==> src/rtl/tfa_pipelined_addsub_if.sv <==
// tfa_pipelined_addsub_if: operand and result valid/ready streams for the pipelined add/sub unit
//   in_valid/in_ready/a/b/cin/sub : operand beat (master drives, slave accepts)
//   out_valid/out_ready/sum/cout/overflow : result beat (slave drives, master accepts)
interface tfa_pipelined_addsub_if #(parameter int WIDTH = 16);
  logic in_valid, in_ready, cin, sub, out_valid, out_ready, cout, overflow;
  logic [WIDTH-1:0] a, b, sum;
  modport master (output in_valid, a, b, cin, sub, out_ready,
                  input in_ready, out_valid, sum, cout, overflow);
  modport slave (input in_valid, a, b, cin, sub, out_ready,
                 output in_ready, out_valid, sum, cout, overflow);
endinterface

==> src/rtl/tfa_pipelined_addsub.sv <==
// tfa_pipelined_addsub: skewed-operand pipelined adder/subtractor built from TFA ripple slices
//   clk, rst : clock, asynchronous active-high reset
//   bus      : slave side of tfa_pipelined_addsub_if (operand stream in, result stream out)
module tfa_pipelined_addsub #(
  parameter int WIDTH = 16,
  parameter int STAGES = 4
) (
  input logic clk,
  input logic rst,
  tfa_pipelined_addsub_if.slave bus
);
  localparam int SW = WIDTH / STAGES;
  localparam logic [STAGES-1:0] FULL = '1;
  logic [STAGES-1:0] v_q, v_d, ld, c_q, c_d;
  logic [STAGES-1:0][WIDTH-1:0] a_q, b_q, s_q, a_d, b_d, s_d;
  logic ov_q, ov_d, rdy_q, co, cm;
  // Stage k takes its operands from stage k-1; the modulo index keeps the
  // unselected k==0 branch in range for every STAGES value.
  always_comb begin
    co = 1'b0;
    cm = 1'b0;
    a_d = '0;
    b_d = '0;
    s_d = '0;
    c_d = '0;
    v_d = '0;
    ld = '0;
    for (int k = 0; k < STAGES; k++) begin
      a_d[k] = k == 0 ? bus.a : a_q[(k + STAGES - 1) % STAGES];
      b_d[k] = k == 0 ? (bus.sub ? ~bus.b : bus.b) : b_q[(k + STAGES - 1) % STAGES];
      s_d[k] = k == 0 ? '0 : s_q[(k + STAGES - 1) % STAGES];
      co = k == 0 ? (bus.sub | bus.cin) : c_q[(k + STAGES - 1) % STAGES];
      v_d[k] = k == 0 ? (bus.in_valid & rdy_q) : v_q[(k + STAGES - 1) % STAGES];
      // A stage can load unless it and every stage after it is full while the output stalls.
      ld[k] = bus.out_ready | ((v_q >> k) != (FULL >> k));
      for (int j = k * SW; j < (k + 1) * SW; j++) begin
        cm = co;
        s_d[k][j] = a_d[k][j] ^ b_d[k][j] ^ co;
        // TFA cell: propagate passes the carry, otherwise the carry equals a (== b).
        co = (a_d[k][j] ^ b_d[k][j]) ? co : a_d[k][j];
      end
      c_d[k] = co;
    end
    ov_d = cm ^ co;
  end
  always_ff @(posedge clk or posedge rst) begin
    if (rst) begin
      v_q <= '0;
      a_q <= '0;
      b_q <= '0;
      s_q <= '0;
      c_q <= '0;
      ov_q <= 1'b0;
      rdy_q <= 1'b0;
    end else begin
      rdy_q <= 1'b1;
      for (int k = 0; k < STAGES; k++) begin
        if (ld[k]) v_q[k] <= v_d[k];
        if (ld[k] && v_d[k]) begin
          a_q[k] <= a_d[k];
          b_q[k] <= b_d[k];
          s_q[k] <= s_d[k];
          c_q[k] <= c_d[k];
        end
      end
      if (ld[STAGES-1] && v_d[STAGES-1]) ov_q <= ov_d;
    end
  end
  assign bus.in_ready = rdy_q & ld[0];
  assign bus.out_valid = v_q[STAGES-1];
  assign bus.sum = s_q[STAGES-1];
  assign bus.cout = c_q[STAGES-1];
  assign bus.overflow = ov_q;
endmodule

==> src/flat_wrapper.sv <==
// flat-port wrapper written by rule: the top's interface ports become plain ports
module tfa_pipelined_addsub_flat 
#(
  parameter int WIDTH = 16,
  parameter int STAGES = 4
)
  (clk, rst, bus_in_valid, bus_a, bus_b, bus_cin, bus_sub, bus_out_ready, bus_in_ready, bus_out_valid, bus_sum, bus_cout, bus_overflow);
  tfa_pipelined_addsub_if #(.WIDTH(WIDTH)) bus_i ();
  input logic clk;
  input logic rst;
  input wire logic [$bits(bus_i.in_valid)-1:0] bus_in_valid;
  input wire logic [$bits(bus_i.a)-1:0] bus_a;
  input wire logic [$bits(bus_i.b)-1:0] bus_b;
  input wire logic [$bits(bus_i.cin)-1:0] bus_cin;
  input wire logic [$bits(bus_i.sub)-1:0] bus_sub;
  input wire logic [$bits(bus_i.out_ready)-1:0] bus_out_ready;
  output wire logic [$bits(bus_i.in_ready)-1:0] bus_in_ready;
  output wire logic [$bits(bus_i.out_valid)-1:0] bus_out_valid;
  output wire logic [$bits(bus_i.sum)-1:0] bus_sum;
  output wire logic [$bits(bus_i.cout)-1:0] bus_cout;
  output wire logic [$bits(bus_i.overflow)-1:0] bus_overflow;
  assign bus_i.in_valid = bus_in_valid;
  assign bus_i.a = bus_a;
  assign bus_i.b = bus_b;
  assign bus_i.cin = bus_cin;
  assign bus_i.sub = bus_sub;
  assign bus_i.out_ready = bus_out_ready;
  assign bus_in_ready = bus_i.in_ready;
  assign bus_out_valid = bus_i.out_valid;
  assign bus_sum = bus_i.sum;
  assign bus_cout = bus_i.cout;
  assign bus_overflow = bus_i.overflow;
  tfa_pipelined_addsub #(.WIDTH(WIDTH), .STAGES(STAGES)) u_core (.clk(clk), .rst(rst), .bus(bus_i));
endmodule
==> config.mk <==
export PLATFORM = asap7
export DESIGN_NAME = tfa_pipelined_addsub_flat
export DESIGN_NICKNAME = d
export VERILOG_FILES = /design/src/rtl/tfa_pipelined_addsub_if.sv /design/src/rtl/tfa_pipelined_addsub.sv /design/src/flat_wrapper.sv
export SDC_FILE = /design/constraint.sdc
export NUM_CORES = 1
export LEC_CHECK = 0
export ABC_AREA = 0
export BUFFER_PORTS_ARGS = -buffer_cell BUFx2_ASAP7_75t_R
export CORE_ASPECT_RATIO = 1.25
export CORE_MARGIN = 0.5
export CORE_UTILIZATION = 59
export CORNER = WC
export DETAILED_ROUTE_END_ITERATION = 8
export PLACE_DENSITY = 0.86
export SLEW_MARGIN = 0
export SYNTH_ARGS = -nofsm -noshare
export SYNTH_HDL_FRONTEND = slang
export SYNTH_SLANG_ARGS = --single-unit
==> constraint.sdc <==
# times in ps, capacitances in fF
create_clock -name clk -period 610 [get_ports clk]
set_input_delay 91.5 -clock clk [delete_from_list [all_inputs] [get_ports clk]]
set_output_delay 91.5 -clock clk [all_outputs]
set_load 2 [all_outputs]
==> impl_metrics.csv, run 1 <==
group,metric,value,unit
place,dp_slack,77.8,ps
floorplan,rows,45,
hold_path,holdCritPathClass,"in -> reg",
worst_setup_path,rrSetupSlack,79,ps
pwr,leakage,0.688,uW
floorplan,start_util,59.8,%
grt,grt_overflow,0,
grt,grt_pass1_vias,4021,
floorplan,core_area,117,um^2
final_layout,final_cell_area,81.4,um^2
place,placed_cell_area,79.8,um^2
timing,slew_violations,0,
worst_setup_path,rr_worst_depth,11,
worst_setup_path,cp_top_family,"adder cells",
floorplan,fp.dieH,13.2,um
timing,worstMarginPinSlew,218,ps
pwr,powerDensity,5600,nW/um^2
routing,vias,4130,
worst_setup_path,end_kind,"flop",
clocking,cts_root_buffer,"BUFx4",
routing,viasPerCell,6.03,
routing,drt_first_pass_iters,5,
clocking,cts_buffer_depth,2,
timing,fmax,1880,MHz
worst_setup_path,critPathLaunchType,"flop",
clocking,cts_hold_buf,0,
clocking,cts_setup_buffers,0,
worst_setup_path,cpPeakStageDelay,99,ps
place,gp_congestion,0.539,
floorplan,num_io_pins,58,
grt,grt_max_degree,59,
grt,grtUsageTotal,9.29,%
worst_setup_path,path_max_fanout,2,
hold_path,whs_endpoint,"u_core.v_q[3]",
final_layout,drive_gt1_share,32.3,%
outcome,run_status,"finished, final reports clean",
timing,finalSetupTns,0,ps
worst_setup_path,slowest_stage,"DFFASRHQNx1",
hold_path,hp-start,"bus_out_ready",
timing,hold_viol,0,
timing,rsz0062_at_grt,"no",
final_layout,syn_to_final_growth,15.9,%
floorplan,dieArea,142,um^2
final_layout,diodes,0,
worst_setup_path,crit_required,699,ps
clocking,tritoncts,"built",
place,dp_hpwl,756,um
timing,fin_crit_sh,87.1,%
routing,routedWlPerCell,1.41,um
run,cap_violations,0,
hold_path,whs_path_depth,2,
floorplan,die_width,10.8,um
clocking,clkTransAtPathRegs,40,ps
yosys,synth.distinct_cells,31,
worst_setup_path,crit_type,"reg -> reg",
timing,min_period,531,ps
routing,post-route-drc-count,0,
grt,grt_pass1_wl,1.73,mm
routing,wl,963,um
pwr,vdd_drop_max,0.00209,V
clocking,cts_resized,0,
routing,ant_nets,0,
routing,drt_iter0_markers,124,
worst_setup_path,cp_num_buf_inv,4,
final_layout,fillers,617,
place,port_buffers,57,
yosys,synth.avg_cell_area,0.160,um^2
yosys,ys_seq_area_share,52.9,%
final_layout,finalNetCount,640,
worst_setup_path,r2r_end,"u_core.bus.overflow",
timing,fin_ws,78.9,ps
clocking,htreeDepth,3,
yosys,syn-cell-area,70.2,um^2
clocking,numCtsBuffers,9,
worst_setup_path,reg2reg_from,"u_core.a_d[60]",
clocking,clkSinkCount,98,
timing,setup_viol,0,
clocking,worstSkewPairLatency,94,ps
worst_setup_path,worstPathArrival,620,ps
yosys,postSynthCellCount,439,
yosys,ys_warn_count,1,
worst_setup_path,path_cells,"INVx1 -> FAx1 -> INVx1 -> FAx1 -> INVx1 -> FAx1 -> INVx1 -> FAx1 -> XOR2x2 -> OR3x1 -> OA21x2",
timing,slew_headroom,31.9,%
timing,finalClockSkew,7.53,ps
yosys,yosys_register_bits,98,
==> routing by layer <==
metal  share of wire, %  global-route usage (%)  wire length, um
M7                    0                       0                0
M6                    0                       0                0
M5                  2.7                    3.08               26
M4                  6.6                    2.08               64
M3                   56                    19.2              535
M2                   35                    21.3              336
==> power breakdown <==
group / internal [uW] / switching, uW / leakage, uW
clock: 31.1 / 44.8 / 0.0240
combinational: 73.7 / 73.0 / 0.394
sequential: 206 / 26.3 / 0.270
total: 311 / 144 / 0.688
==> cell usage after synthesis, drive strengths merged <==
cell type | number | share of area (%)
AOI22 | 1 | 0.21
DFFASRHQN | 98 | 53
NOR2 | 6 | 0.91
BUF | 23 | 3.1
FA | 12 | 3.5
AO21 | 13 | 1.6
OR2 | 4 | 0.50
AO221 | 1 | 0.21
AND2 | 17 | 2.1
OA211 | 2 | 0.33
TIEHI | 1 | 0.062
AOI21 | 37 | 6.1
OR4 | 2 | 0.29
AO22 | 1 | 0.19
OA31 | 1 | 0.31
OA21 | 59 | 8.6
AND3 | 24 | 3.0
XOR2 | 17 | 3.9
OAI21 | 1 | 0.17
INV | 60 | 3.7
XNOR2 | 6 | 1.4
OA222 | 1 | 0.25
OR3 | 2 | 0.25
NAND2 | 50 | 6.3
==> through the flow <==
stage	cells	power [uW]	util [%]	hold WS, ps
after detailed placement	669	385	68.0	83.2
after floorplan	537	356	-	79.2
after CTS	685	458	69.3	9.80
after global routing	685	472	69.3	5.42
final	685	455	69.3	11.5
after global placement	669	380	68.0	82.3
==> layout by cell type, fill, tap and decap left out, types with 2 or more instances in the layout <==
master | synthesis | final
BUFx4 | 0 | 9
NAND2x1 | 49 | 49
XNOR2x2 | 5 | 5
DFFASRHQNx1 | 98 | 98
INVx3 | 0 | 2
OA21x2 | 59 | 59
AND3x1 | 23 | 23
FAx1 | 12 | 12
NOR2x1 | 4 | 4
OR2x2 | 4 | 4
AO21x1 | 13 | 13
INVx1 | 60 | 59
TIEHIx1 | 1 | 99
OR4x1 | 2 | 2
AND2x2 | 17 | 17
AOI21x1 | 37 | 37
OA211x2 | 2 | 2
XOR2x2 | 17 | 17
NOR2x2 | 2 | 2
BUFx2 | 15 | 66
OR3x1 | 2 | 2
==> cell type report <==
class	count	area, um^2	share of cell area [%]
sequential	98	37.1	45.7
clock inverter	2	0.146	0.179
clock buffer	14	1.39	1.70
inverter	60	2.67	3.28
timing repair buffer	65	4.87	5.98
tap	90	2.62	3.23
multi-input combinational	257	28.2	34.7
tie	99	4.33	5.32
==> registers in the layout, summed over array words and instances (netlist names) <==
signal,count
u_core.rdy_q,1
u_core.b_d,24
u_core.v_q,4
u_core.c_q,4
u_core.s_d,24
u_core.a_d,24
u_core.bus.sum,16
u_core.bus.overflow,1
==> how the worst max path moves through the flow <==
stage	slack (ps)	cells after the start	end	from
after floorplan	60	1	u_core.a_d[20]	rst
after CTS	74	11	u_core.bus.overflow	u_core.a_d[60]
final	79	11	u_core.bus.overflow	u_core.a_d[60]
after global routing	50	10	u_core.bus.sum[15]	u_core.a_d[60]
after detailed placement	78	11	u_core.bus.overflow	u_core.a_d[60]
after global placement	87	11	u_core.bus.overflow	u_core.a_d[60]
==> cell families after synthesis <==
group,count (synthesis),synth area share (%)
simple gates,105,13.4
flops,98,52.9
other cells,1,0.0623
buf+inv,83,6.87
xor+xnor,23,5.27
fa+ha+maj,12,3.49
compound gates,117,18.0
No activity file was read; power rests on OpenSTA's default activity.
==> run 2, diff against run 1 <==
Settings changed: CORE_UTILIZATION 59 to 60, CTS_BUF_LIST from default to BUFx4_ASAP7_75t_R BUFx8_ASAP7_75t_R, PLACE_DENSITY 0.86 to 0.87.
==> run 2 against run 1 <==
Net effect: first-iteration DRC count grew 10%; cell area barely moved; cell count fell by 0.44%; global-route usage up 0.22 points; clock skew down 0.75 ps; combinational power is essentially flat; worst hold slack worse by 1.3 ps; setup slack improved by 3.1 ps; critical endpoint unchanged; largest power group unchanged; highest routed layer unchanged.
==> impl_metrics.csv, run 2 (synthesis gave the netlist of run 1 again) <==
group,metric,value,unit
hold_path,whs_path_depth,2,
worst_setup_path,critPathLaunchType,"flop",
floorplan,dieArea,140,um^2
pwr,combPwrFrac,32.0,%
pwr,power.switching,146,uW
grt,grtUsageTotal,9.50,%
worst_setup_path,rr_worst_depth,11,
grt,grt_overflow,0,
clocking,cts_buffer_depth,2,
timing,worstMarginPinSlew,260,ps
clocking,cts_root_buffer,"BUFx4",
timing,min_period,528,ps
grt,grt_max_degree,75,
worst_setup_path,slowest_stage,"DFFASRHQNx1",
hold_path,holdCritPathClass,"in -> reg",
timing,finalSetupTns,0,ps
worst_setup_path,path_cells,"INVx1 -> FAx1 -> INVx1 -> FAx1 -> INVx1 -> FAx1 -> INVx1 -> FAx1 -> XOR2x2 -> OR3x1 -> OA21x2",
final_layout,syn_to_final_growth,15.9,%
routing,m4WireLength,68,um
worst_setup_path,worstPathArrival,618,ps
place,dp_hpwl,742,um
final_layout,layout_common_cells,"TIEHIx1, DFFASRHQNx1, BUFx2",
pwr,pwr-share-clk,17.2,%
routing,drt_first_pass_iters,4,
clocking,clkSinkCount,98,
clocking,cts_setup_buffers,0,
clocking,clkTransAtPathRegs,41,ps
outcome,run_status,"finished, final reports clean",
timing,hold_viol,0,
worst_setup_path,crit_type,"reg -> reg",
run,cap_violations,0,
pwr,seqPwrFrac,50.8,%
worst_setup_path,end_kind,"flop",
grt,grt_pass1_vias,3995,
clocking,cts_resized,0,
routing,ant_nets,0,
routing,wl_m3,531,um
pwr,power_switching_share,31.8,%
floorplan,fp.dieH,13.1,um
final_layout,stdcell_count,682,
pwr,leakage,0.690,uW
routing,vias,4033,
floorplan,start_util,61.5,%
worst_setup_path,crit_required,700,ps
timing,slew_violations,0,
floorplan,core_area,114,um^2
floorplan,die_width,10.7,um
pwr,p_int,311,uW
timing,slew_headroom,18.6,%
clocking,htreeDepth,3,
timing,setup_viol,0,
timing,rsz0062_at_grt,"no",
clocking,numCtsBuffers,9,
routing,routedWlPerCell,1.41,um
floorplan,rows,44,
pwr,vdd_drop_max,0.00232,V
routing,post-route-drc-count,0,
clocking,cts_hold_buf,0,
place,port_buffers,57,
place,placedCellCount,667,
timing,fmax,1890,MHz
pwr,powerDensity,5630,nW/um^2
worst_setup_path,path_max_fanout,2,
timing,fin_crit_sh,86.5,%
routing,viasPerCell,5.91,
worst_setup_path,cpPeakStageDelay,99,ps
clocking,worstSkewPairLatency,96,ps
routing,wl,963,um
routing,wl_m2,339,um
final_layout,drive_gt1_share,32.2,%
clocking,tritoncts,"built",
routing,drt_iter0_markers,137,
place,gp_congestion,0.545,
grt,grt_pass1_wl,1.70,mm
final_layout,finalNetCount,640,
final_layout,layout_commonest_cell,"TIEHIx1",
timing,finalClockSkew,6.78,ps
final_layout,diodes,0,
floorplan,num_io_pins,58,
[run 2: changes by cell type in the layout (fill, tap and decap cells not counted)]
cell	change
BUFx2	-5
BUFx3	+1
BUFx5	+1
BUFx6f	-1
BUFx8	+1
INVx2	+1
INVx3	-1
INVx4	+1
INVx5	+1
[run 2: path summary, 6_finish.rpt]
check / start / endpoint / slack (ps)
max: u_core.a_d[60] / u_core.bus.overflow / 82
min: bus_out_ready / u_core.v_q[3] / 10
max reg2reg: u_core.a_d[60] / u_core.bus.overflow / 82
min reg2reg: u_core.s_d[33] / u_core.s_d[33] / 82
max in group asynchronous: rst / u_core.bus.sum[9] / 400
min in group asynchronous: rst / u_core.bus.sum[12] / 47
[run 2: final cells by class]
| type | instances | area [um^2] |
|---|---|---|
| clock buffers | 11 | 1.27 |
| well taps | 88 | 2.57 |
| repair buffers | 65 | 4.86 |
| multi-input cells | 257 | 28.2 |
| inverters | 60 | 2.67 |
| clock inverters | 4 | 0.321 |
| fillers | 588 | 32.8 |
| flip-flops and latches | 98 | 37.1 |
| tie cells | 99 | 4.33 |
[run 2: through the flow]
stage	power, uW	hold WS [ps]	util (%)	setup WS, ps	area (um^2)
3_3_place_gp	380	82.3	69.9	95.0	79.8
2_1_floorplan	356	79.2	-	59.7	74.5
5_1_grt	475	4.82	71.2	54.3	81.4
4_1_cts	460	8.66	71.2	78.6	81.4
6_report	458	10.2	71.2	82.1	81.4
3_5_place_dp	385	83.4	69.9	83.2	79.8
[run 2: power by group through the flow]
| stage | registers (uW) | clock network [uW] | logic, uW |
|---|---|---|---|
| floorplan | 234 | 0 | 122 |
| global placement | 236 | 0 | 144 |
| detailed placement | 237 | 0 | 147 |
| CTS | 233 | 79.2 | 148 |
| global route | 235 | 83.8 | 155 |
| finish | 232 | 78.9 | 146 |
[run 2: per-layer routing]
layer  vias to the layer above  share of wire, %  GRT usage (%)
M1                        1570                 -              -
M2                        2240                35           20.8
M3                         200                55           20.2
M4                          23               7.1           2.29
M5                           0               2.6           3.27
M6                           0                 0              0
M7                           -                 0              0
[run 2: worst max-delay path: cells and delay by family, from the launching register on]
| family | cells | cell delay (ps) |
|---|---|---|
| xor+xnor | 1 | 55 |
| fa+ha+maj | 4 | 176 |
| compound gates | 1 | 28 |
| flops | 1 | 99 |
| buf+inv | 4 | 119 |
| simple gates | 1 | 45 |
==> run 3, diff against run 2 <==
Settings changed: BUFFER_PORTS_ARGS -buffer_cell BUFx2_ASAP7_75t_R to -buffer_cell BUFx4_ASAP7_75t_R, SETUP_SLACK_MARGIN from default to 50.0.
==> run 3 against run 2 <==
Net effect: worst hold slack better by 7.5 ps; wire length down 2.6%; total power rose by 2.6%; highest routed layer unchanged; global-route usage fell by 0.20 points; die area is the same; critical path depth did not move.
==> impl_metrics.csv, run 3 (synthesis gave the netlist of run 1 again) <==
group,metric,value,unit
final_layout,finalNetCount,640,
floorplan,num_io_pins,58,
floorplan,dieArea,140,um^2
run,cap_violations,0,
timing,hold_viol,0,
timing,finalClockSkew,6.58,ps
timing,worstMarginPinSlew,250,ps
final_layout,syn_to_final_growth,18.3,%
worst_setup_path,end_kind,"flop",
clocking,worstSkewPairLatency,93,ps
routing,post-route-drc-count,0,
floorplan,rows,44,
grt,grt_max_degree,74,
worst_setup_path,path_max_fanout,2,
clocking,htreeDepth,3,
routing,ant_nets,0,
pwr,leakage,0.730,uW
floorplan,core_area,114,um^2
routing,wl,938,um
timing,setup_viol,0,
worst_setup_path,worstPathArrival,614,ps
worst_setup_path,cpPeakStageDelay,98,ps
timing,min_period,528,ps
timing,slew_violations,0,
timing,fmax,1900,MHz
clocking,cts_buffer_depth,2,
timing,finalSetupTns,0,ps
routing,viasPerCell,5.92,
place,gp_congestion,0.547,
clocking,cts_root_buffer,"BUFx4",
clocking,tritoncts,"built",
worst_setup_path,slowest_stage,"DFFASRHQNx1",
clocking,clkTransAtPathRegs,38,ps
final_layout,final_cell_area,83.1,um^2
clocking,cts_hold_buf,0,
grt,grtUsageTotal,9.30,%
clocking,cts_resized,0,
outcome,run_status,"finished, final reports clean",
grt,grt_pass1_wl,1.68,mm
timing,fin_crit_sh,86.5,%
routing,vias,4037,
grt,grt_pass1_vias,3916,
worst_setup_path,path_cells,"INVx1 -> FAx1 -> INVx1 -> FAx1 -> INVx1 -> FAx1 -> INVx1 -> FAx1 -> XOR2x2 -> OR3x1 -> OA21x2",
floorplan,start_util,61.5,%
clocking,clkSinkCount,98,
pwr,vdd_drop_max,0.00236,V
place,placed_cell_area,81.4,um^2
routing,drt_iter0_markers,102,
grt,grt_overflow,0,
hold_path,holdCritPathClass,"in -> reg",
place,port_buffers,57,
worst_setup_path,crit_required,697,ps
final_layout,drive_gt1_share,32.2,%
place,dp_slack,87.6,ps
place,dp_hpwl,731,um
floorplan,fp.dieH,13.1,um
pwr,powerDensity,5650,nW/um^2
final_layout,diodes,0,
worst_setup_path,critPathLaunchType,"flop",
final_layout,layout_commonest_cell,"TIEHIx1",
timing,slew_headroom,22.0,%
worst_setup_path,crit_type,"reg -> reg",
final_layout,fillers,573,
clocking,numCtsBuffers,9,
clocking,cts_setup_buffers,0,
routing,routedWlPerCell,1.38,um
floorplan,die_width,10.7,um
routing,drt_first_pass_iters,2,
timing,fin_ws,82.4,ps
final_layout,layout_common_cells,"TIEHIx1, DFFASRHQNx1, BUFx4",
timing,rsz0062_at_grt,"no",
[run 3: cell count changes in the layout (fill, tap and decap cells not counted)]
cell,delta
BUFx8,+1
INVx5,-1
INVx4,-1
BUFx2,-57
BUFx3,+1
BUFx4,+58
BUFx5,-1
[run 3: cell type report]
| class | count | area, um^2 | area share [%] |
|---|---|---|---|
| timing repair buffer | 65 | 6.49 | 7.81 |
| clock inverter | 2 | 0.131 | 0.158 |
| clock buffer | 13 | 1.55 | 1.86 |
| sequential | 98 | 37.1 | 44.7 |
| tap | 88 | 2.57 | 3.09 |
| multi-input combinational | 257 | 28.2 | 33.9 |
| tie | 99 | 4.33 | 5.21 |
| inverter | 60 | 2.67 | 3.21 |
[run 3: metrics by stage]
stage	hold slack (ps)	total power [uW]	instances	utilization, %
finish	17.7	469	682	72.8
global route	10.1	487	682	72.8
CTS	14.9	472	682	72.8
detailed placement	82.9	394	667	71.3
global placement	82.1	390	667	71.3
floorplan	79.2	356	537	-
[run 3: path summary, 6_finish.rpt]
| check | from | to | slack (ps) | depth (start not counted) |
|---|---|---|---|---|
| worst max register to register | u_core.a_d[60] | u_core.bus.overflow | 82 | 11 |
| max in group asynchronous | rst | u_core.b_d[62] | 374 | 3 |
| min in group asynchronous | rst | u_core.bus.sum[7] | 65 | 2 |
| worst max-delay path | u_core.a_d[60] | u_core.bus.overflow | 82 | 11 |
| worst min register to register | u_core.a_d[45] | u_core.a_d[45] | 81 | 1 |
| worst min-delay path | bus_out_ready | u_core.v_q[3] | 18 | 2 |
[run 3: power breakdown]
group	total, uW	leakage [uW]	switching (uW)	internal [uW]
Clock	80.6	0.0282	43.7	36.9
Sequential	232	0.270	25.9	206
Combinational	157	0.433	72.6	83.6
Total	469	0.730	142	326
[run 3: per-layer routing]
metal  wire (um)  GRT usage, %  vias to the layer above
M1             -             -                     1569
M2           331          21.2                     2260
M3           507          19.1                      178
M4            67          1.74                       30
M5            31          3.82                        0
M6             0             0                        0
M7             0             0                        -
[run 3: critical path, delay by kind of cell, from the launching register on]
kind	cells	cell delay, ps
buffers and inverters	4	119
AO/OA/AOI/OAI	1	28
adder cells (fa/ha/maj)	4	177
XOR/XNOR	1	54
AND/OR/NAND/NOR	1	45
flip-flops	1	98
